Note: the PDK is modified. The flow below ran on ASAP7 with modified .lib files, in which the cells' delays, pin capacitances and power were randomly rescaled. The results are therefore not those of the original ASAP7. The other PDK files (.lef, .gds, wire RC) are unchanged.

--- config.mk ---
export PLATFORM = asap7
export DESIGN_NAME = lz77_stream_decoder
export DESIGN_NICKNAME = d
export VERILOG_FILES = /design/src/rtl/lz77_pkg.sv /design/src/rtl/lz77_search_buf.sv /design/src/rtl/lz77_stream_decoder.sv
export SDC_FILE = /design/constraint.sdc
export NUM_CORES = 1
export LEC_CHECK = 0
export BC_NLDM_LIB_FILES = /design/modified/asap7sc7p5t_AO_RVT_FF_nldm_211120.lib /design/modified/asap7sc7p5t_INVBUF_RVT_FF_nldm_220122.lib /design/modified/asap7sc7p5t_OA_RVT_FF_nldm_211120.lib /design/modified/asap7sc7p5t_SIMPLE_RVT_FF_nldm_211120.lib /design/modified/asap7sc7p5t_SEQ_RVT_FF_nldm_220123.lib
export BUFFER_PORTS_ARGS = -buffer_cell BUFx2_ASAP7_75t_R
export CAP_MARGIN = 10
export CORE_ASPECT_RATIO = 1.25
export CORE_UTILIZATION = 40
export CORNER = BC
export CTS_CLUSTER_DIAMETER = 30
export DETAILED_ROUTE_END_ITERATION = 10
export PLACE_DENSITY = 0.58
export SLEW_MARGIN = 20
export SYNTH_ARGS = -nofsm -noshare
export SYNTH_HDL_FRONTEND = slang
export SYNTH_SLANG_ARGS = --single-unit
--- constraint.sdc ---
# times in ps, capacitances in fF
create_clock -name clk -period 420 [get_ports clk]
set_clock_uncertainty 10 [all_clocks]
set_input_delay 42 -clock clk [delete_from_list [all_inputs] [get_ports clk]]
set_output_delay 42 -clock clk [all_outputs]
set_load 1 [all_outputs]
--- src/rtl/lz77_pkg.sv ---
// Shared definitions for the LZ77 stream decoder: FSM encoding and default widths.
package lz77_pkg;

    localparam int unsigned CharW = 8;
    localparam logic [CharW-1:0] TermDefault = 8'h24;

    typedef enum logic [1:0] {
        StIdle = 2'd0,
        StCopy = 2'd1,
        StLit  = 2'd2,
        StDone = 2'd3
    } state_e;

endpackage

--- src/rtl/lz77_search_buf.sv ---
// LZ77 search buffer: shift register of recently emitted chars.
// It has a combinational read port, and entry 0 holds the most recent char.
module lz77_search_buf #(
    parameter int unsigned CHAR_W = 8,
    parameter int unsigned DEPTH  = 9,
    parameter int unsigned IDX_W  = 4
) (
    input  logic              clk,
    input  logic              reset,
    input  logic              shift_en,
    input  logic [CHAR_W-1:0] shift_in,
    input  logic [IDX_W-1:0]  rd_idx,
    output logic [CHAR_W-1:0] rd_data
);

    logic [CHAR_W-1:0] mem_q [DEPTH];
    logic [CHAR_W-1:0] mem_d [DEPTH];

    always_comb begin
        mem_d = mem_q;
        if (shift_en) begin
            mem_d[0] = shift_in;
            for (int unsigned i = 1; i < DEPTH; i++) begin
                mem_d[i] = mem_q[i-1];
            end
        end
    end

    always_ff @(posedge clk or posedge reset) begin
        if (reset) begin
            mem_q <= '{default: '0};
        end else begin
            mem_q <= mem_d;
        end
    end

    // Out-of-range indices read as zero rather than aliasing onto a real entry.
    always_comb begin
        rd_data = '0;
        for (int unsigned i = 0; i < DEPTH; i++) begin
            if (rd_idx == IDX_W'(i)) begin
                rd_data = mem_q[i];
            end
        end
    end

endmodule

--- src/rtl/lz77_stream_decoder.sv ---
// LZ77 tuple-to-char stream decoder with valid/ready on both sides.
// It also detects the literal terminator and flags out-of-range copy positions.
module lz77_stream_decoder
    import lz77_pkg::*;
#(
    parameter int unsigned        CHAR_W   = CharW,
    parameter int unsigned        SB_DEPTH = 9,
    parameter int unsigned        POS_W    = 4,
    parameter int unsigned        LEN_W    = 3,
    parameter logic [CHAR_W-1:0]  TERM     = CHAR_W'(TermDefault)
) (
    input  logic              clk,
    input  logic              reset,
    input  logic              in_valid,
    output logic              in_ready,
    input  logic [POS_W-1:0]  in_pos,
    input  logic [LEN_W-1:0]  in_len,
    input  logic [CHAR_W-1:0] in_char,
    output logic              out_valid,
    input  logic              out_ready,
    output logic [CHAR_W-1:0] out_char,
    output logic              finish,
    output logic              pos_err
);

    state_e            state_q, state_d;
    logic [POS_W-1:0]  pos_q, pos_d;
    logic [LEN_W-1:0]  len_q, len_d;
    logic [CHAR_W-1:0] char_q, char_d;
    logic [LEN_W-1:0]  cnt_q, cnt_d;
    logic              pos_err_q, pos_err_d;

    logic              beat;
    logic              accept;
    logic              in_pos_ok;
    logic [CHAR_W-1:0] sb_rd;

    lz77_search_buf #(
        .CHAR_W(CHAR_W),
        .DEPTH (SB_DEPTH),
        .IDX_W (POS_W)
    ) u_search_buf (
        .clk     (clk),
        .reset   (reset),
        .shift_en(beat),
        .shift_in(out_char),
        .rd_idx  (pos_q),
        .rd_data (sb_rd)
    );

    assign in_pos_ok = 32'(in_pos) < SB_DEPTH;

    always_comb begin
        in_ready  = 1'b0;
        out_valid = 1'b0;
        out_char  = '0;
        unique case (state_q)
            StIdle: in_ready = 1'b1;
            StCopy: begin
                out_valid = 1'b1;
                out_char  = sb_rd;
            end
            StLit: begin
                out_valid = 1'b1;
                out_char  = char_q;
                // A terminating literal never chains into another tuple.
                in_ready  = out_ready && (char_q != TERM);
            end
            default: ;
        endcase
        beat   = out_valid && out_ready;
        accept = in_valid && in_ready;
    end

    always_comb begin
        state_d   = state_q;
        pos_d     = pos_q;
        len_d     = len_q;
        char_d    = char_q;
        cnt_d     = cnt_q;
        pos_err_d = pos_err_q;

        unique case (state_q)
            StCopy: begin
                if (beat) begin
                    cnt_d = cnt_q + LEN_W'(1);
                    if (cnt_q == len_q - LEN_W'(1)) begin
                        state_d = StLit;
                    end
                end
            end
            StLit: begin
                if (beat) begin
                    state_d = (char_q == TERM) ? StDone : StIdle;
                end
            end
            default: ;
        endcase

        if (accept) begin
            pos_d  = in_pos;
            len_d  = in_len;
            char_d = in_char;
            cnt_d  = '0;
            if (in_len != '0 && in_pos_ok) begin
                state_d = StCopy;
            end else begin
                state_d = StLit;
            end
            if (in_len != '0 && !in_pos_ok) begin
                pos_err_d = 1'b1;
            end
        end
    end

    always_ff @(posedge clk or posedge reset) begin
        if (reset) begin
            state_q   <= StIdle;
            pos_q     <= '0;
            len_q     <= '0;
            char_q    <= '0;
            cnt_q     <= '0;
            pos_err_q <= 1'b0;
        end else begin
            state_q   <= state_d;
            pos_q     <= pos_d;
            len_q     <= len_d;
            char_q    <= char_d;
            cnt_q     <= cnt_d;
            pos_err_q <= pos_err_d;
        end
    end

    assign finish  = (state_q == StDone);
    assign pos_err = pos_err_q;

endmodule

--- asap7_excerpts/config.mk ---
# Excerpt of asap7/config.mk
# The design's config.mk overrides what is set with ?=.
export DONT_USE_CELLS          = *x1p*_ASAP7* *xp*_ASAP7*
export DONT_USE_CELLS          += SDF* ICG*
export IO_PLACER_H             ?= M4
export IO_PLACER_V             ?= M5
export PLACE_DENSITY ?= 0.60
export MIN_ROUTING_LAYER       ?= M2
export MIN_CLK_ROUTING_LAYER   ?= M4
export MAX_ROUTING_LAYER       ?= M7
--- asap7_excerpts/tech.lef ---
# Excerpt of asap7/lef/asap7_tech_1x_201209.lef
LAYER M1
  TYPE ROUTING ;
  DIRECTION VERTICAL ;
  PITCH 0.036 ;
  WIDTH 0.018 ;
END M1
LAYER M2
  TYPE ROUTING ;
  DIRECTION HORIZONTAL ;
  WIDTH 0.018 ;
  PITCH 0.045 0.036 ;
END M2
LAYER M3
  TYPE ROUTING ;
  DIRECTION VERTICAL ;
  PITCH 0.036 ;
  WIDTH 0.018 ;
END M3
LAYER M4
  TYPE ROUTING ;
  DIRECTION HORIZONTAL ;
  PITCH 0.048 ;
  WIDTH 0.024 ;
END M4
LAYER M5
  TYPE ROUTING ;
  DIRECTION VERTICAL ;
  PITCH 0.048 ;
  WIDTH 0.024 ;
END M5
LAYER M6
  TYPE ROUTING ;
  DIRECTION HORIZONTAL ;
  PITCH 0.064 ;
  WIDTH 0.032 ;
END M6
LAYER M7
  TYPE ROUTING ;
  DIRECTION VERTICAL ;
  PITCH 0.064 ;
  WIDTH 0.032 ;
  TYPE ROUTING ;
  DIRECTION VERTICAL ;
END M7
# Excerpt of asap7/lef/asap7sc7p5t_28_R_1x_220121a.lef
SITE asap7sc7p5t
  CLASS CORE ;
  SIZE 0.054 BY 0.270 ;
END asap7sc7p5t
--- asap7_excerpts/setRC.tcl ---
# Excerpt of asap7/setRC.tcl
# Resistance in kohm and capacitance in fF, per um of wire. Final timing uses extracted values instead.
set_layer_rc -layer M2 -resistance 4.62311E-02 -capacitance 1.84542E-01
set_layer_rc -layer M3 -resistance 3.63251E-02 -capacitance 1.53955E-01
set_layer_rc -layer M4 -resistance 2.03083E-02 -capacitance 1.89434E-01
set_layer_rc -layer M5 -resistance 1.93005E-02 -capacitance 1.71593E-01
set_layer_rc -layer M6 -resistance 1.18619E-02 -capacitance 1.76146E-01
set_layer_rc -layer M7 -resistance 1.25311E-02 -capacitance 1.47030E-01
set_wire_rc -signal -resistance 3.23151E-02 -capacitance 1.73323E-01
set_wire_rc -clock -resistance 5.13971E-02 -capacitance 1.44549E-01
--- asap7_excerpts/modified/cells.lib ---
/* Modified .lib (not the original ASAP7 values) */
/* An excerpt, not the whole library; the values are the modified ones that the flow read. Cells:
   for some kinds of gate, the type with the most instances after synthesis (run 1). It also covers
   part of the worst setup path after layout (run 1). Some of that path's arcs have their delay
   table, with only the index points near the path's slews and loads. Where several tables fit an
   arc's edges, the slowest sets its delay; tables that set no delay on this path are left out.
   Further tables are examples, with their first few index points only. All files have the units and
   conditions of the first. Everything else is left out. */
/* /design/modified/asap7sc7p5t_AO_RVT_FF_nldm_211120.lib (modified) */
library (asap7sc7p5t_AO_RVT_FF_nldm_211120) {
  delay_model : table_lookup;
  capacitive_load_unit (1,ff);
  leakage_power_unit : "1pW";
  time_unit : "1ps";
  voltage_unit : "1V";
  nom_voltage : 0.77;
  lu_table_template (delay_template_7x7_x1) {
    variable_1 : input_net_transition;
    variable_2 : total_output_net_capacitance;
  }
  power_lut_template (power_template_7x7_x1) {
    variable_1 : input_transition_time;
    variable_2 : total_output_net_capacitance;
  }
  cell (AOI21x1_ASAP7_75t_R) {
    area : 0.11664;
    leakage_power () {
      value : 98.567;
    }
    pin (Y) {
      direction : output;
      function : "(!A1 * !B) + (!A2 * !B)";
      internal_power () {
        related_pin : "B";
        when : "(!A1 * !A2)";
        rise_power (power_template_7x7_x1) {
          index_1 ("5, 10, 20");
          index_2 ("0.36, 0.72");
          values ( \
            "0.555408, 0.563585", \
            "0.546061, 0.550598", \
            "0.55332, 0.554943" \
          );
        }
      }
    }
    pin (A1) {
      direction : input;
      capacitance : 1.1654;
    }
    pin (A2) {
      direction : input;
      capacitance : 1.02438;
    }
    pin (B) {
      direction : input;
      capacitance : 1.16712;
    }
  }
  cell (AOI221x1_ASAP7_75t_R) {
    area : 0.20412;
    pin (Y) {
      direction : output;
      function : "(!A1 * !B1 * !C) + (!A1 * !B2 * !C) + (!A2 * !B1 * !C) + (!A2 * !B2 * !C)";
      timing () {
        related_pin : "B2";
        timing_sense : negative_unate;
        timing_type : combinational;
        when : "(A1 * !A2 * B1 * !C)";
        cell_fall (delay_template_7x7_x1) {
          index_1 ("10, 20");
          index_2 ("0.72, 1.44, 2.88");
          values ( \
            "21.6257, 27.5835, 39.1761", \
            "24.8524, 31.2375, 42.925" \
          );
        }
      }
    }
    pin (A1) {
      direction : input;
      capacitance : 0.917123;
    }
    pin (A2) {
      direction : input;
      capacitance : 0.873926;
    }
    pin (B1) {
      direction : input;
      capacitance : 0.919375;
    }
    pin (B2) {
      direction : input;
      capacitance : 0.880966;
    }
    pin (C) {
      direction : input;
      capacitance : 0.896141;
    }
  }
}
/* /design/modified/asap7sc7p5t_INVBUF_RVT_FF_nldm_220122.lib (modified) */
library (asap7sc7p5t_INVBUF_RVT_FF_nldm_211120) {
  lu_table_template (delay_template_7x7_x1) {
    variable_1 : input_net_transition;
    variable_2 : total_output_net_capacitance;
  }
  cell (BUFx2_ASAP7_75t_R) {
    area : 0.0729;
    leakage_power () {
      value : 68.7131;
    }
    pin (Y) {
      direction : output;
      function : "A";
    }
    pin (A) {
      direction : input;
      capacitance : 0.519338;
    }
  }
  cell (BUFx3_ASAP7_75t_R) {
    area : 0.08748;
    pin (Y) {
      direction : output;
      function : "A";
      timing () {
        related_pin : "A";
        timing_sense : positive_unate;
        timing_type : combinational;
        cell_rise (delay_template_7x7_x1) {
          index_1 ("10, 20, 40");
          index_2 ("5.76, 11.52");
          values ( \
            "19.0776, 24.8092", \
            "22.026, 27.7112", \
            "25.9853, 31.7703" \
          );
        }
      }
    }
    pin (A) {
      direction : input;
      capacitance : 0.624162;
    }
  }
  cell (INVx1_ASAP7_75t_R) {
    area : 0.04374;
    leakage_power () {
      value : 35.8778;
    }
    pin (Y) {
      direction : output;
      function : "!A";
    }
    pin (A) {
      direction : input;
      capacitance : 0.492276;
    }
  }
  cell (INVx2_ASAP7_75t_R) {
    area : 0.05832;
    pin (Y) {
      direction : output;
      function : "!A";
      timing () {
        related_pin : "A";
        timing_sense : negative_unate;
        timing_type : combinational;
        cell_rise (delay_template_7x7_x1) {
          index_1 ("20, 40, 80");
          index_2 ("1.44, 2.88");
          values ( \
            "16.7657, 22.8637", \
            "22.2853, 30.3507", \
            "29.9273, 40.9333" \
          );
        }
      }
    }
    pin (A) {
      direction : input;
      capacitance : 0.950724;
    }
  }
}
/* /design/modified/asap7sc7p5t_OA_RVT_FF_nldm_211120.lib (modified) */
library (asap7sc7p5t_OA_RVT_FF_nldm_211120) {
  lu_table_template (delay_template_7x7_x1) {
    variable_1 : input_net_transition;
    variable_2 : total_output_net_capacitance;
  }
  cell (OA21x2_ASAP7_75t_R) {
    area : 0.10206;
    leakage_power () {
      value : 129.048;
    }
    pin (Y) {
      direction : output;
      function : "(A1 * B) + (A2 * B)";
    }
    pin (A1) {
      direction : input;
      capacitance : 0.51942;
    }
    pin (A2) {
      direction : input;
      capacitance : 0.544732;
    }
    pin (B) {
      direction : input;
      capacitance : 0.53451;
    }
  }
  cell (OA222x2_ASAP7_75t_R) {
    area : 0.17496;
    pin (Y) {
      direction : output;
      function : "(A1 * B1 * C1) + (A1 * B1 * C2) + (A1 * B2 * C1) + (A1 * B2 * C2) + (A2 * B1 * C1) + (A2 * B1 * C2) + (A2 * B2 * C1) + (A2 * B2 * C2)";
      timing () {
        related_pin : "A2";
        timing_sense : positive_unate;
        timing_type : combinational;
        when : "(!A1 * !B1 * B2 * !C1 * C2)";
        cell_rise (delay_template_7x7_x1) {
          index_1 ("20, 40, 80");
          index_2 ("1.44, 2.88");
          values ( \
            "30.7387, 34.0311", \
            "36.6435, 39.9345", \
            "45.0678, 48.4265" \
          );
        }
      }
    }
    pin (A1) {
      direction : input;
      capacitance : 0.548392;
    }
    pin (A2) {
      direction : input;
      capacitance : 0.511863;
    }
    pin (B1) {
      direction : input;
      capacitance : 0.510828;
    }
    pin (B2) {
      direction : input;
      capacitance : 0.472567;
    }
    pin (C1) {
      direction : input;
      capacitance : 0.513776;
    }
    pin (C2) {
      direction : input;
      capacitance : 0.485729;
    }
  }
}
/* /design/modified/asap7sc7p5t_SIMPLE_RVT_FF_nldm_211120.lib (modified) */
library (asap7sc7p5t_SIMPLE_RVT_FF_nldm_250407) {
  lu_table_template (delay_template_7x7) {
    variable_1 : input_net_transition;
    variable_2 : total_output_net_capacitance;
  }
  power_lut_template (power_template_7x7) {
    variable_1 : input_transition_time;
    variable_2 : total_output_net_capacitance;
  }
  cell (AND3x1_ASAP7_75t_R) {
    area : 0.08748;
    cell_leakage_power : 66.4168;
    leakage_power () {
      value : 66.4168;
    }
    pin (Y) {
      direction : output;
      function : "(A * B * C)";
      timing () {
        related_pin : "A";
        timing_sense : positive_unate;
        timing_type : combinational;
        cell_rise (delay_template_7x7) {
          index_1 ("5, 10, 20");
          index_2 ("0.72, 1.44");
          values ( \
            "16.8361, 19.5724", \
            "18.1783, 20.8994", \
            "20.8389, 23.5743" \
          );
        }
      }
      internal_power () {
        related_pin : "C";
        rise_power (power_template_7x7) {
          index_1 ("5, 10, 20");
          index_2 ("0.72, 1.44, 2.88");
          values ( \
            "0.43455, 0.446351, 0.460591", \
            "0.421736, 0.43341, 0.447695", \
            "0.409848, 0.417485, 0.43021" \
          );
        }
      }
    }
    pin (A) {
      direction : input;
      capacitance : 0.476925;
    }
    pin (B) {
      direction : input;
      capacitance : 0.447086;
    }
    pin (C) {
      direction : input;
      capacitance : 0.471154;
    }
  }
  cell (NAND2x1_ASAP7_75t_R) {
    area : 0.08748;
    cell_leakage_power : 64.2601;
    leakage_power () {
      value : 64.2601;
    }
    pin (Y) {
      direction : output;
      function : "(!A) + (!B)";
      timing () {
        related_pin : "A";
        timing_sense : negative_unate;
        timing_type : combinational;
        cell_rise (delay_template_7x7) {
          index_1 ("5, 10, 20");
          index_2 ("0.72, 1.44, 2.88");
          values ( \
            "11.71, 14.7334, 20.6104", \
            "14.1849, 17.2264, 23.1435", \
            "18.5644, 22.1833, 28.3336" \
          );
        }
      }
    }
    pin (A) {
      direction : input;
      capacitance : 1.10056;
    }
    pin (B) {
      direction : input;
      capacitance : 1.10216;
    }
  }
  cell (NOR2x1_ASAP7_75t_R) {
    area : 0.08748;
    cell_leakage_power : 47.7078;
    leakage_power () {
      value : 47.7078;
    }
    pin (Y) {
      direction : output;
      function : "(!A * !B)";
      timing () {
        related_pin : "A";
        timing_sense : negative_unate;
        timing_type : combinational;
        cell_rise (delay_template_7x7) {
          index_1 ("5, 10");
          index_2 ("0.72, 1.44, 2.88");
          values ( \
            "11.6009, 14.8308, 21.148", \
            "13.6847, 17.0176, 23.3664" \
          );
        }
      }
    }
    pin (A) {
      direction : input;
      capacitance : 1.03497;
    }
    pin (B) {
      direction : input;
      capacitance : 1.04898;
    }
  }
  cell (OR3x1_ASAP7_75t_R) {
    area : 0.08748;
    cell_leakage_power : 52.4208;
    leakage_power () {
      value : 52.4208;
    }
    pin (Y) {
      direction : output;
      function : "(A) + (B) + (C)";
    }
    pin (A) {
      direction : input;
      capacitance : 0.568715;
    }
    pin (B) {
      direction : input;
      capacitance : 0.533473;
    }
    pin (C) {
      direction : input;
      capacitance : 0.562253;
    }
  }
  cell (OR4x1_ASAP7_75t_R) {
    area : 0.10206;
    pin (Y) {
      direction : output;
      function : "(A) + (B) + (C) + (D)";
      timing () {
        related_pin : "D";
        timing_sense : positive_unate;
        timing_type : combinational;
        cell_rise (delay_template_7x7) {
          index_1 ("20, 40");
          index_2 ("5.76, 11.52");
          values ( \
            "34.685, 52.7609", \
            "38.6926, 56.7933" \
          );
        }
      }
    }
    pin (A) {
      direction : input;
      capacitance : 0.571529;
    }
    pin (B) {
      direction : input;
      capacitance : 0.533871;
    }
    pin (C) {
      direction : input;
      capacitance : 0.532731;
    }
    pin (D) {
      direction : input;
      capacitance : 0.548485;
    }
  }
  cell (TIEHIx1_ASAP7_75t_R) {
    area : 0.04374;
    cell_leakage_power : 0.657283;
    leakage_power () {
      value : 0.657283;
    }
    pin (H) {
      direction : output;
      function : "1";
    }
  }
  cell (XNOR2x2_ASAP7_75t_R) {
    area : 0.16038;
    cell_leakage_power : 151.278;
    leakage_power () {
      value : 151.278;
    }
    pin (Y) {
      direction : output;
      function : "(A * B) + (!A * !B)";
      timing () {
        related_pin : "A";
        timing_sense : non_unate;
        timing_type : combinational;
        cell_rise (delay_template_7x7) {
          index_1 ("5, 10");
          index_2 ("1.44, 2.88");
          values ( \
            "25.9191, 28.7534", \
            "27.3634, 30.2044" \
          );
        }
      }
    }
    pin (A) {
      direction : input;
      capacitance : 1.03895;
    }
    pin (B) {
      direction : input;
      capacitance : 0.973766;
    }
  }
}
/* /design/modified/asap7sc7p5t_SEQ_RVT_FF_nldm_220123.lib (modified) */
library (asap7sc7p5t_SEQ_RVT_FF_nldm_220123) {
  lu_table_template (delay_template_7x7) {
    variable_1 : input_net_transition;
    variable_2 : total_output_net_capacitance;
  }
  power_lut_template (passive_power_template_7x1) {
    variable_1 : input_transition_time;
  }
  cell (DFFASRHQNx1_ASAP7_75t_R) {
    area : 0.37908;
    leakage_power () {
      value : 251.686;
    }
    pin (QN) {
      direction : output;
      function : "IQN";
      timing () {
        related_pin : "CLK";
        timing_sense : non_unate;
        timing_type : rising_edge;
        cell_fall (delay_template_7x7) {
          index_1 ("10, 20, 40, 80");
          index_2 ("0.72, 1.44");
          values ( \
            "59.3652, 65.4855", \
            "63.7366, 69.8473", \
            "70.2108, 76.3163", \
            "78.811, 84.9091" \
          );
        }
      }
    }
    pin (CLK) {
      direction : input;
      capacitance : 0.518247;
      internal_power () {
        when : "(!D * !RESETN * !SETN * !QN)";
        rise_power (passive_power_template_7x1) {
          index_1 ("5, 10");
          values ( \
            "0.578685, 0.570312" \
          );
        }
      }
    }
    pin (D) {
      direction : input;
      capacitance : 0.642132;
    }
    pin (RESETN) {
      direction : input;
      capacitance : 0.826996;
    }
    pin (SETN) {
      direction : input;
      capacitance : 1.19939;
    }
    ff (IQN,IQNN) {
      clear : "!SETN";
      clocked_on : "CLK";
      next_state : "!D";
      preset : "!RESETN";
    }
  }
}
The following results are with the modified .lib, not the original.
==> After elaboration in Yosys (flattened, before gate mapping) <==
Index checks and enable logic that the tools add are counted.
{ "totals": {"word_cells": 73, "ff_bits": 93, "out_inout_bits": 12, "in_bits": 19} }
{ "classes": {"magnitude_cmp": 1, "n_reduce_logical": 16, "addsub": 2, "muxes": 22, "eq_ne": 17} }
{ "op_table": {"columns": ["op", "count"], "rows": [
  ["$mux 8", 9],
  ["$eq 4x3->1 const B", 4],
  ["$pmux 8 s2", 1],
  ["$mux 2", 6],
  ["$mux 3", 3],
  ["$ne 3x3->1 const B", 3],
  ["$eq 4x2->1 const B", 2],
  ["$eq 8x6->1 const B", 1],
  ["$ne 8x6->1 const B", 1],
  ["$reduce_bool 3->1", 2],
  ["$logic_and 1x1->1", 5],
  ["$eq 2x2->1 const B", 2],
  ["$eq 4x1->1 const B", 1],
  ["$eq 4x4->1 const B", 1],
  ["$logic_not 4->1", 1],
  ["$lt 4x4->1 const B", 1],
  ["$pmux 2 s2", 1],
  ["$reduce_and 2->1", 2],
  ["$reduce_and 4->1", 1],
  ["$reduce_bool 2->1", 2],
  ["$add 3x1->3 const B", 1],
  ["$eq 3x3->1", 1],
  ["$sub 3x1->3 const B", 1],
  ["$eq 2x1->1 const B", 1],
  ["5 further kinds", 5]
]} }

==> Longest topological paths before layout <==
Gate-level depths: netlist (run 1).
{ "logic_depth": {"ltp_word": 11, "depth_mapped": 8} }

==> By module <==
A second synthesis (run 1) with hierarchy kept.
{ "hier_totals": {"hier_cells": 506, "hier_area_um2": 75.160} }
{ "by_module_without_submodules": {"columns": ["mod", "cells_each", "area_each_um2", "n_inst", "seq_area_each_um2"], "rows": [
  ["lz77_search_buf", 360, 55.317, 1, 27.294],
  ["lz77_stream_decoder", 146, 19.843, 1, 7.961]
]} }

==> Worst setup path after synthesis (run 1) <==
Ideal clock, no wire load.
{ "synth_path": {"path_kind": "reg2out", "startpoint": "register pos_q[1]", "endpoint": "output out_char[0]", "stages_incl_launch_ff": 7, "path_slack_ps": 93.5, "path_buffers": 1, "required_time_ps": 368.0, "arrival_ps": 274.5, "path_cell_list": "DFFASRHQNx1 -> INVx1 -> AND4x1 -> BUFx2 -> AOI211x1 -> AOI221x1 -> OR2x2"} }
{ "synth_between": {"elab_chain_cells": 11, "elab_cells_between_ends": 19, "classes_between": "eq/ne (8); mux (10); reduce/logical (1)"} }
{ "synth_rtl": {"columns": ["item", "line", "text"], "rows": [
  ["from (decl)", "lz77_stream_decoder.sv:27", "logic [POS_W-1:0] pos_q, pos_d;"],
  ["from (signal assigned)", "lz77_stream_decoder.sv:126", "pos_q <= pos_d;"],
  ["$logic_not 4->1", "lz77_search_buf.sv:41", "if (rd_idx == IDX_W'(i)) begin"],
  ["$mux 8 (8 in series)", "lz77_search_buf.sv:41", null],
  ["$mux 8 *", "lz77_search_buf.sv:41", null],
  ["$pmux 8 s2 *", "lz77_stream_decoder.sv:57", "unique case (state_q)"],
  ["to (decl)", "lz77_stream_decoder.sv:21", "output logic [CHAR_W-1:0] out_char,"]
]} }
Every way passes the cells marked *; elsewhere a longest branch is shown, timed or not.

==> Final worst setup path (run 1) <==
{ "layout_path": {"startpoint": "register pos_q[3]", "endpoint": "output out_char[5]"} }
Same word-level chain as after synthesis.

==> Use of the excerpt's cells after synthesis (run 1) <==
{ "synth_cells_by_type": {"columns": ["lib_cell", "count", "total_area_um2"], "rows": [
  ["DFFASRHQNx1", 93, 35.254],
  ["AND3x1", 56, 4.899],
  ["AOI21x1", 53, 6.182],
  ["NAND2x1", 42, 3.674],
  ["OA21x2", 40, 4.082],
  ["BUFx2", 36, 2.624],
  ["INVx1", 34, 1.487],
  ["OR3x1", 15, 1.312],
  ["OR4x1", 8, 0.816],
  ["AOI221x1", 5, 1.021],
  ["OA222x2", 5, 0.875],
  ["BUFx3", 4, 0.350],
  ["NOR2x1", 4, 0.350],
  ["XNOR2x2", 3, 0.481],
  ["INVx2", 1, 0.058],
  ["TIEHIx1", 1, 0.044],
  ["types not in the excerpt (16)", 95, 11.081],
  ["total", 495, 74.591]
]} }

==> Worst setup path after layout (run 1), arc by arc <==
Extracted parasitics: loads include the wires, and delays are computed at the effective capacitance, not at the whole load.
{ "layout_path_start": {"path_kind": "reg2out", "launch_clk_at_ps": 52.3} }
{ "layout_path_arcs": {"columns": ["lib_cell", "arc", "edges", "wire_delay_in_ps", "input_transition_ps", "output_load_fF", "arc_delay_ps"], "rows": [
  ["DFFASRHQNx1", "CLK -> QN", "rise -> fall", 0.0, 22.9, 0.64, 64.0],
  ["BUFx3", "A -> Y", "fall -> fall", 0.0, 21.1, 8.34, 24.9],
  ["INVx2", "A -> Y", "fall -> rise", 1.6, 20.4, 1.28, 16.2],
  ["BUFx3", "A -> Y", "rise -> rise", 0.1, 18.6, 7.23, 22.7],
  ["OR4x1", "D -> Y", "rise -> rise", 1.1, 20.1, 9.41, 45.3],
  ["OA222x2", "A2 -> Y", "rise -> rise", 2.3, 72.9, 1.14, 42.9],
  ["AOI221x1", "B2 -> Y", "rise -> fall", 0.2, 11.9, 2.21, 34.4],
  ["OR2x2", "B -> Y", "fall -> fall", 0.4, 73.0, 0.77, 35.0],
  ["BUFx2", "A -> Y", "fall -> fall", 0.0, 10.1, 1.21, 15.8]
]} }
{ "layout_capture": {"arrival_ps": 359.3, "required_time_ps": 368.0, "path_slack_ps": 8.7} }

The following results are with the modified .lib, not the original.
==> results of run 1 <==
state kept, by name, summed over array words and instances, names as in the netlist:
register            cells
u_search_buf.mem_q     72
char_q                  8
pos_q                   4
cnt_q                   3
len_q                   3
state_q                 2
pos_err                 1
power breakdown:
group / leakage [nW] / internal, mW / switching, mW
registers: 15.3 / 0.988 / 0.134
clock network: 1.11 / 0.116 / 0.122
logic: 29.4 / 0.693 / 0.495
total: 45.8 / 1.80 / 0.750
layout by cell type (no fill, tap or decap), types with 4 or more instances in the layout:
cell         Yosys  layout
OA222x2          5       5
AOI221x1         5       5
OR4x1            8       8
NAND2x2          2       5
AO21x1          26      26
NAND2x1         42      39
AOI21x1         53      53
OA22x2           7       7
AO32x1           4       4
TIEHIx1          1      93
INVx1           34      31
OA31x2           5       5
AOI211x1         6       6
OR3x1           15      15
AND2x2          13      13
OAI22x1          4       4
BUFx2           36      32
OA211x2          7       7
BUFx3            4      16
AND3x1          56      56
OA21x2          40      40
AND4x1           6       5
BUFx4            0       9
OR2x2            7       7
DFFASRHQNx1     93      93
NOR2x1           4       4
worst paths after layout:
check / slack, ps / start / cells after the start / to
setup / recovery: 9 / pos_q[3]$_DFFE_PP0P_ / 8 / out_char[5]
min in group asynchronous: 14 / reset / 5 / u_search_buf.mem_q[19]$_DFFE_PP0P_
max in group asynchronous: 330 / reset / 5 / u_search_buf.mem_q[54]$_DFFE_PP0P_
hold / removal: 4 / in_pos[3] / 3 / state_q[1]$_DFFE_PP0P_
setup reg to reg: 33 / state_q[0]$_DFFE_PP0P_ / 4 / state_q[0]$_DFFE_PP0P_
hold reg to reg: 60 / u_search_buf.mem_q[53]$_DFFE_PP0P_ / 1 / u_search_buf.mem_q[53]$_DFFE_PP0P_
cells by family (layout without fill, tap and decap cells):
logic type | count (synthesis) | count (layout) | synth area share (%)
XOR/XNOR | 5 | 5 | 1.08
flip-flops | 93 | 93 | 47.3
buffers and inverters | 75 | 100 | 6.06
AO/OA/AOI/OAI | 165 | 165 | 26.6
AND/OR/NAND/NOR | 156 | 156 | 18.9
other | 1 | 93 | 0.0586
Yosys cell counts, types with 6 or more instances:
library cell  count
OR2x2             7
BUFx2            36
NAND2x1          42
OR3x1            15
AND2x2           13
AOI211x1          6
AOI21x1          53
DFFASRHQNx1      93
INVx1            34
OR4x1             8
AND4x1            6
OA211x2           7
OA22x2            7
AO21x1           26
OA21x2           40
AND3x1           56
per-stage QoR:
stage	setup TNS, ps	setup slack [ps]	total power [mW]	hold WS, ps	instances
floorplan	0	22.2	2.18	40.8	587
global placement	0	51.5	2.30	58.8	703
detailed placement	0	42.7	2.30	59.5	703
CTS	0	1.08	2.53	0.842	719
global route	-3.22	-1.59	2.61	1.32	724
finish	0	8.75	2.55	3.52	724
layout make-up:
class	count	area [sq um]	share of cell area, %
clock buffer	10	1.04	1.22
clock inverter	5	0.554	0.654
inverter	35	1.60	1.89
multi-input combinational	326	35.0	41.2
sequential	93	35.3	41.6
tap	112	3.27	3.85
tie	93	4.07	4.80
timing repair buffer	50	4.02	4.75
routing by layer:
metal / track usage, % / up-vias
M7: 0 / -
M6: 0 / 0
M5: 2.24 / 0
M4: 1.75 / 23
M3: 17.5 / 251
M2: 19.2 / 3029
M1: - / 1881
critical path, cell delays in order, from the launching register on:
cell and delay, ps:
DFFASRHQNx1 64, BUFx3 25, INVx2 16, BUFx3 23
OR4x1 45, OA222x2 43, AOI221x1 34, OR2x2 35
BUFx2 16
repair_timing:
action                                  in CTS  in global routing
setup buffers                                0                  4
hold buffers                                 1                  1
pin swaps                                    0                  6
hold endpoints to repair                     7                  1
endpoints found under the setup margin       8                  8
resized for setup                            6                  0
==> results by group, run 1 <==
Drt
  – Initial drt markers: 71
  – Routed M2 length: 615 microns
  – Top Layer Used: M5
  – M4 WL: 110 microns
  – Routed Antenna Nets: 0
  – DRC: 0
  – M3 routed WL: 872 microns
  – WL/cell: 2.25 microns
  – First drt pass iteration count: 4
  – Total length of routed wires: 1630 microns
  – Vias/cell: 7.16
  – Vias: 5,184

Final layout
  – Finished Core Util: 46.1%
  – NumNets Final: 627
  – Filler Cells Inserted: 935
  – N_diodes: 0
  – Share of layout cells above drive strength 1: between 20% and 30%
  – Area delta synth->final: 13.6%
  – Fin area: approximately 85 sq um

STA
  – Fmax: 2430 MHz
  – Final min period: 411 ps
  – RSZ-0062 raised after global routing: true
  – Period utilization: between 90 and 100%
  – Worst-Margin Slew: 161 ps
  – Final hold vios: 0
  – Final setup vio count: 0
  – Slew Limit Fails: 0
  – Max transition margin: 49.6%

GRT
  – Largest net degree at the start of global routing: 94
  – GRT Total Usage: 8.36%
  – Vias in the first global route: 4,759
  – First-pass GRT wire length: roughly 2600 microns
  – Congestion Overflow GR: 0

Floorplan
  – DIE HEIGHT: 17.3 microns
  – Core footprint: 184 sq um
  – Rows: 56
  – Total I/O pin count: 31
  – Die W: approximately 14 microns
  – Starting Density: 40.6%
  – Die ar.: roughly 250 sq um

Status
  – Outcome: finished clean

Synthesis
  – Synth area leaders: DFFASRHQNx1 47%, AOI21x1 8.3%, AND3x1 6.6%
  – Mean Syn Cell Area: 0.151 sq um
  – Top cell type's share of synthesized area: 47.3%
  – FF+latch count, synth: between 90 and 100
  – Yosys warnings: 1
  – Post-synth ARST share: 100%
  – Biggest area consumer among synthesized cells: DFFASRHQNx1
  – Sequential share of the synthesized area: 47.3%
  – Ys flop type: DFFASRHQNx1
  – Post-synthesis cell count: about 500
  – Cell variety after synth: 32
  – Cell Area, Synth: 74.6 sq um

Placed design
  – Detailed-placement wirelength estimate: 1120 microns
  – RD Place Congestion: roughly 0.54
  – Placement Cell Area: 82.4 sq um
  – Port Buffers: 30

Clocking
  – Longest Clk Path Bufs: 2
  – CTS root buffer: BUFx4
  – H-tree levels: 3
  – CTS Sinks: 93
  – Worst-Skew Late Latency: 54 ps
  – Clock transition at path regs: 23 ps
  – Num CTS Buffers: 9
  – TritonCTS clock tree: done

Pwr
  – Power Dens Cells: 30,000 nW/um^2
  – Worst VDD drop: 6270 uV
  – Static Leak: 45.8 nW

Worst setup path
  – Crit path kind: reg -> out
  – CP Capture Type: output pin
  – CP arrival: 359 ps
  – Worst EP required: approximately 370 ps
  – Worst-path fanout max: 8
  – Nature of the critical path startpoint: flip-flop

Run
  – # Max-Cap Violations: 0

Min path
  – Worst hold path class: in -> reg
(Power assumes the default switching activity.)
==> run 2, diff against run 1 <==
- ABC_AREA: unset -> 1
The following results are with the modified .lib, not the original.
==> run 2 against run 1 <==
Effect of this change: via count rose by 2.4%; area after synthesis up 3.8%; combinational power fell by 19%; total power down 18%.
==> results by group, run 2 <==
STA
  – Worst-Margin Slew: 156 ps
  – Period utilization: between 90% and 100%
  – RSZ-0062 raised after global routing: false
  – Tightest hold margin: 6.43 ps
  – Final min period: 403 ps
  – Fmax: 2480 MHz
  – Final setup vio count: 0
  – Max transition margin: 51.3%
  – Final hold vios: 0
  – Slew Limit Fails: 0
  – Fin Setup TNS: 0 ps

Drt
  – Routed Antenna Nets: 0
  – Initial drt markers: 146
  – WL/cell: 1.82 microns
  – First drt pass iteration count: 2
  – Total length of routed wires: 1520 microns
  – Vias: around 5,300
  – M3 routed WL: 813 microns
  – Vias/cell: approximately 6.3
  – Routed M2 length: 606 microns
  – M4 WL: 84 microns
  – DRC: 0

Clocking
  – Clock transition at path regs: 25 ps
  – Num CTS Buffers: 9
  – TritonCTS clock tree: done
  – CTS Sinks: 93
  – Worst-Skew Late Latency: 54 ps
  – H-tree levels: 3
  – Longest Clk Path Bufs: 2
  – CTS root buffer: BUFx4

Synthesis
  – Sequential share of the synthesized area: around 46%
  – FF+latch count, synth: between 90 and 100
  – Post-synth ARST share: 100%
  – Ys flop type: DFFASRHQNx1
  – Cell Area, Synth: between 70 and 80 sq um
  – Biggest area consumer among synthesized cells: DFFASRHQNx1
  – Mean Syn Cell Area: 0.134 sq um
  – Top-count cell post-synth: INVx1
  – List of most frequent post-synthesis cells: 123 x INVx1, 93 x DFFASRHQNx1, 68 x AND3x1
  – Post-synthesis cell count: 580
  – Cell variety after synth: 28
  – Synth area leaders: DFFASRHQNx1 46%, OAI21x1 9.5%, AO21x2 8.4%
  – Yosys warnings: 1
  – Top cell type's share of synthesized area: 45.5%

Final layout
  – N_diodes: 0
  – Most common cell after layout, fill and taps aside: INVx1
  – Area delta synth->final: 15.8%
  – Fin area: 89.7 sq um
  – NumNets Final: 739
  – Filler Cells Inserted: 987
  – Most flops, register: u_search_buf.mem_q
  – Share of layout cells above drive strength 1: 28.1%
  – Commonest cells after routing, fill and taps aside: 122 x INVx1, 93 x DFFASRHQNx1, 93 x TIEHIx1
  – Finished Layout Cells: 839
  – Regs by FF count: u_search_buf.mem_q x72, char_q x8, pos_q x4
  – Max FFs per register: 72

Pwr
  – Final total power: roughly 2.1 mW
  – Power Dens Cells: 23,300 nW/um^2
  – Worst VDD drop: 5690 uV
  – Static Leak: 46.4 nW

Floorplan
  – Rows: 57
  – Die ar.: 254 sq um
  – DIE HEIGHT: 17.6 microns
  – Starting Density: between 40 and 50%
  – Total I/O pin count: 31
  – Die W: 14.4 microns
  – Core footprint: 190 sq um

Worst setup path
  – Capturing point of the worst reg2reg path: u_search_buf.mem_q[19]$_DFFE_PP0P_
  – Nature of the critical path startpoint: flip-flop
  – CP Capture Type: output pin
  – Crit path kind: reg -> out
  – Reg2reg start: state_q[1]$_DFFE_PP0P_
  – Reg2reg setup slack: 69 ps
  – Crit path launch: pos_q[1]$_DFFE_PP0P_
  – Worst-path fanout max: 7
  – Worst R2R Path Depth: 7
  – Worst EP required: 368 ps
  – CP arrival: 351 ps

Placed design
  – RD Place Congestion: 0.531
  – Port Buffers: 30
  – Placement Cell Area: 85.3 sq um
  – Detailed-placement wirelength estimate: between 1000 and 1500 microns
  – Dpl cells: 794

GRT
  – First-pass GRT wire length: 2530 microns
  – Congestion Overflow GR: 0
  – Largest net degree at the start of global routing: 94
  – GRT Total Usage: under 10%
  – Vias in the first global route: 5,163

Min path
  – Worst hold path class: in -> async

Status
  – Outcome: finished clean

Run
  – # Max-Cap Violations: 0
==> run 2: cell types whose count changed after synthesis, moves of 20 or more <==
cell	previous run	this run
OAI21x1	1	63
BUFx2	36	16
AOI21x1	53	0
OA21x2	40	9
AO21x2	0	64
AO21x1	26	0
INVx1	34	123
==> run 2: layout make-up <==
| class | count | area, sq um | area share, % |
|---|---|---|---|
| flip-flops and latches | 93 | 35.3 | 39.3 |
| multi-input cells | 321 | 33.6 | 37.5 |
| inverters | 135 | 6.12 | 6.83 |
| repair buffers | 67 | 5.22 | 5.82 |
| tie cells | 93 | 4.07 | 4.54 |
| well taps | 114 | 3.32 | 3.71 |
| clock inverters | 7 | 1.11 | 1.24 |
| clock buffers | 9 | 0.919 | 1.02 |
==> run 2: through the flow <==
stage / setup slack (ps) / utilization [%]
global route: 3.68 / 47.1
detailed placement: 64.4 / 44.8
global placement: 64.9 / 44.8
finish: 16.9 / 47.1
floorplan: 22.2 / -
CTS: 4.10 / 47.0
==> run 2: repair_timing <==
item,CTS,global route
setup endpoints to repair,1,9
endpoints found under the hold margin,23,0
resized for setup,2,3
setup buffers,0,2
hold buffers,27,0
==> run 2: worst max-delay path by stage <==
stage,to,slack [ps],depth (start not counted)
after floorplan,char_q[0]$_DFFE_PP0P_,22,1
after global placement,out_char[6],65,8
after detailed placement,out_char[6],64,8
after CTS,out_char[6],4,9
after global routing,out_char[0],4,9
final,out_char[6],17,8
==> run 2: kinds of logic (layout without fill, tap and decap cells) <==
| kind of cell | count (synthesis) | after routing | synth area share (%) |
|---|---|---|---|
| simple gates | 161 | 161 | 19.4 |
| compound gates | 154 | 154 | 22.6 |
| other cells | 1 | 93 | 0.0565 |
| buf+inv | 165 | 218 | 11.2 |
| flops | 93 | 93 | 45.5 |
| xor+xnor | 6 | 6 | 1.24 |
==> run 2: critical path, cell delays in order (launching register included) <==
cell and delay [ps]:
DFFASRHQNx1 86, NOR2x2 58, NAND2x1 52, OAI22x1 14
OR3x1 30, OAI21x1 10, AND2x2 20, INVx2 10
BUFx2 16
==> run 2: report_power, final <==
| part | switching, mW | total, mW | internal, mW |
|---|---|---|---|
| Combinational | 0.461 | 0.960 | 0.499 |
| Sequential | 0.0834 | 0.891 | 0.808 |
| Clock | 0.127 | 0.239 | 0.112 |
==> run 2: per-layer routing <==
metal / track usage (%) / up-vias / part of all wire [%]
M6: 0 / 0 / 0
M1: - / 2026 / -
M3: 17.2 / 207 / 53
M7: 0 / - / 0
M5: 1.45 / 0 / 1.2
M2: 16.7 / 3054 / 40
M4: 1.88 / 22 / 5.5
==> run 3, diff against run 2 <==
- PLACE_DENSITY: 0.58 -> unset
The following results are with the modified .lib, not the original.
==> run 3 against run 2 <==
Effect of this change: largest cell class unchanged; via count is 0.38% higher; register-to-register slack worse by 24 ps; clock-buffer cell count is 2 higher; worst hold slack worse by 3.5 ps; largest power group unchanged; critical path type unchanged; highest routed layer unchanged.
==> results by group, run 3 (synthesized netlist as in run 2, its figures left out) <==
Drt
  – Vias/cell: between 6 and 7
  – First drt pass iteration count: 4
  – Vias: 5,329
  – Routed Antenna Nets: 0
  – Total length of routed wires: 1580 microns
  – M4 WL: 101 microns
  – WL/cell: 1.87 microns
  – M3 routed WL: 846 microns
  – Initial drt markers: 131
  – Routed M2 length: 602 microns
  – DRC: 0

STA
  – Period utilization: 96.3%
  – Final hold vios: 0
  – Fin Setup TNS: 0 ps
  – Worst-Margin Slew: 162 ps
  – Final min period: 405 ps
  – Final setup vio count: 0
  – RSZ-0062 raised after global routing: false
  – Tightest hold margin: around 3 ps
  – Slew Limit Fails: 0
  – Fmax: 2470 MHz
  – Max transition margin: 49.4%

Final layout
  – Register area: around 35 sq um
  – Regs by FF count: u_search_buf.mem_q x72, char_q x8, pos_q x4
  – Filler Cells Inserted: 1,003
  – NumNets Final: 744
  – Commonest cells after routing, fill and taps aside: 121 x INVx1, 93 x DFFASRHQNx1, 93 x TIEHIx1
  – N_diodes: 0
  – Area delta synth->final: 16.3%
  – Max FFs per register: 72
  – Share of layout cells above drive strength 1: 28.8%
  – Most flops, register: u_search_buf.mem_q
  – Multi-input logic area: about 34 sq um
  – Most common cell after layout, fill and taps aside: INVx1

GRT
  – First-pass GRT wire length: 2550 microns
  – Congestion Overflow GR: 0
  – Vias in the first global route: 5,132
  – GRT Total Usage: 7.91%
  – Largest net degree at the start of global routing: 66

Floorplan
  – Starting Density: 40.7%
  – DIE HEIGHT: 17.6 microns
  – Die W: 14.4 microns
  – Die ar.: about 250 sq um
  – Core footprint: 190 sq um
  – Total I/O pin count: 31
  – Rows: 57

Placed design
  – Detailed-placement wirelength estimate: 1080 microns
  – RD Place Congestion: 0.540
  – Port Buffers: 30

Worst setup path
  – Crit path kind: reg -> out
  – CP arrival: about 350 ps
  – CP Capture Type: output pin
  – Worst EP required: between 300 and 400 ps
  – Worst-path fanout max: 11
  – Nature of the critical path startpoint: flip-flop

Pwr
  – Net Sw Frac: 31.6%
  – Power Dens Cells: 23,600 nW/um^2
  – Part of the power in combinational logic: 46.9%
  – Sequential Power Share: 41.8%
  – Internal power: 1.46 mW
  – Clock power frac: between 10% and 20%
  – Worst VDD drop: 3980 uV
  – Static Leak: roughly 47 nW
  – Switching power: just under 0.7 mW
  – Final total power: 2.13 mW

Clocking
  – H-tree levels: 3
  – CTS root buffer: BUFx4
  – Longest Clk Path Bufs: 2
  – Clock transition at path regs: between 20 and 25 ps
  – Worst-Skew Late Latency: between 50 and 60 ps
  – TritonCTS clock tree: done
  – Num CTS Buffers: 9
  – CTS Sinks: 93

Min path
  – Worst hold path class: in -> reg

Status
  – Outcome: finished clean

Run
  – # Max-Cap Violations: 0
## run 3: cell types whose count changed in the layout (fill, tap and decap cells not counted), sizes merged
cell	change
BUF	+7
CKINVDC	-1
INV	-1
## run 3: per-stage QoR
| step | utilization [%] | std cells | cell area (sq um) | setup slack, ps |
|---|---|---|---|---|
| 2_1_floorplan | - | 672 | 81.5 | 22.2 |
| 4_1_cts | 47.2 | 842 | 89.8 | 1.28 |
| 3_3_place_gp | 45.2 | 800 | 86.0 | 56.7 |
| 6_report | 47.3 | 844 | 90.1 | 15.4 |
| 5_1_grt | 47.3 | 844 | 90.1 | 2.68 |
| 3_5_place_dp | 45.2 | 800 | 86.0 | 53.1 |
## run 3: layout make-up
cell class	count	area share, %
clock buffer	11	1.23
multi-input combinational	321	37.3
inverter	135	6.82
tap	114	3.69
clock inverter	5	0.793
timing repair buffer	72	6.46
tie	93	4.52
sequential	93	39.1
## run 3: worst paths after layout
kind	cells after the start	slack (ps)	from	endpoint
setup / recovery	8	15	pos_q[3]$_DFFE_PP0P_	out_char[3]
hold / removal	4	3	in_pos[2]	pos_q[2]$_DFFE_PP0P_
setup reg to reg	7	44	state_q[1]$_DFFE_PP0P_	u_search_buf.mem_q[35]$_DFFE_PP0P_
hold reg to reg	1	46	pos_err$_DFFE_PP0P_	pos_err$_DFFE_PP0P_
max in group asynchronous	4	278	reset	u_search_buf.mem_q[35]$_DFFE_PP0P_
min in group asynchronous	3	8	reset	u_search_buf.mem_q[23]$_DFFE_PP0P_
## run 3: critical path, stage by stage, from the launching register on
cell and delay (ps):
DFFASRHQNx1 77, AND2x2 46, NAND2x1 71, OAI22x1 15, OR3x1 29, OAI21x1 11, AND2x2 19, INVx2 12
BUFx2 17
## run 3: per-layer routing
layer / share of wire [%] / global-route usage [%]
M7: 0 / 0
M6: 0 / 0
M5: 1.6 / 1.89
M4: 6.4 / 1.42
M3: 54 / 17.4
M2: 38 / 17.7
## run 3: what timing repair did
| item | 4_1_cts | 5_1_grt |
|---|---|---|
| setup endpoints to repair | 8 | 7 |
| hold endpoints to repair | 29 | 1 |
| cloned | 0 | 0 |
| gates resized for setup | 2 | 3 |
| setup buffers | 0 | 1 |
| hold buffers | 26 | 1 |
## run 3: power groups by stage
stage,clock network (mW),logic (mW),registers (mW)
2_1_floorplan,0,0.869,0.902
6_report,0.240,1.00,0.890
4_1_cts,0.242,0.991,0.893
5_1_grt,0.251,1.04,0.899
3_3_place_gp,0,0.978,0.908
3_5_place_dp,0,0.982,0.909
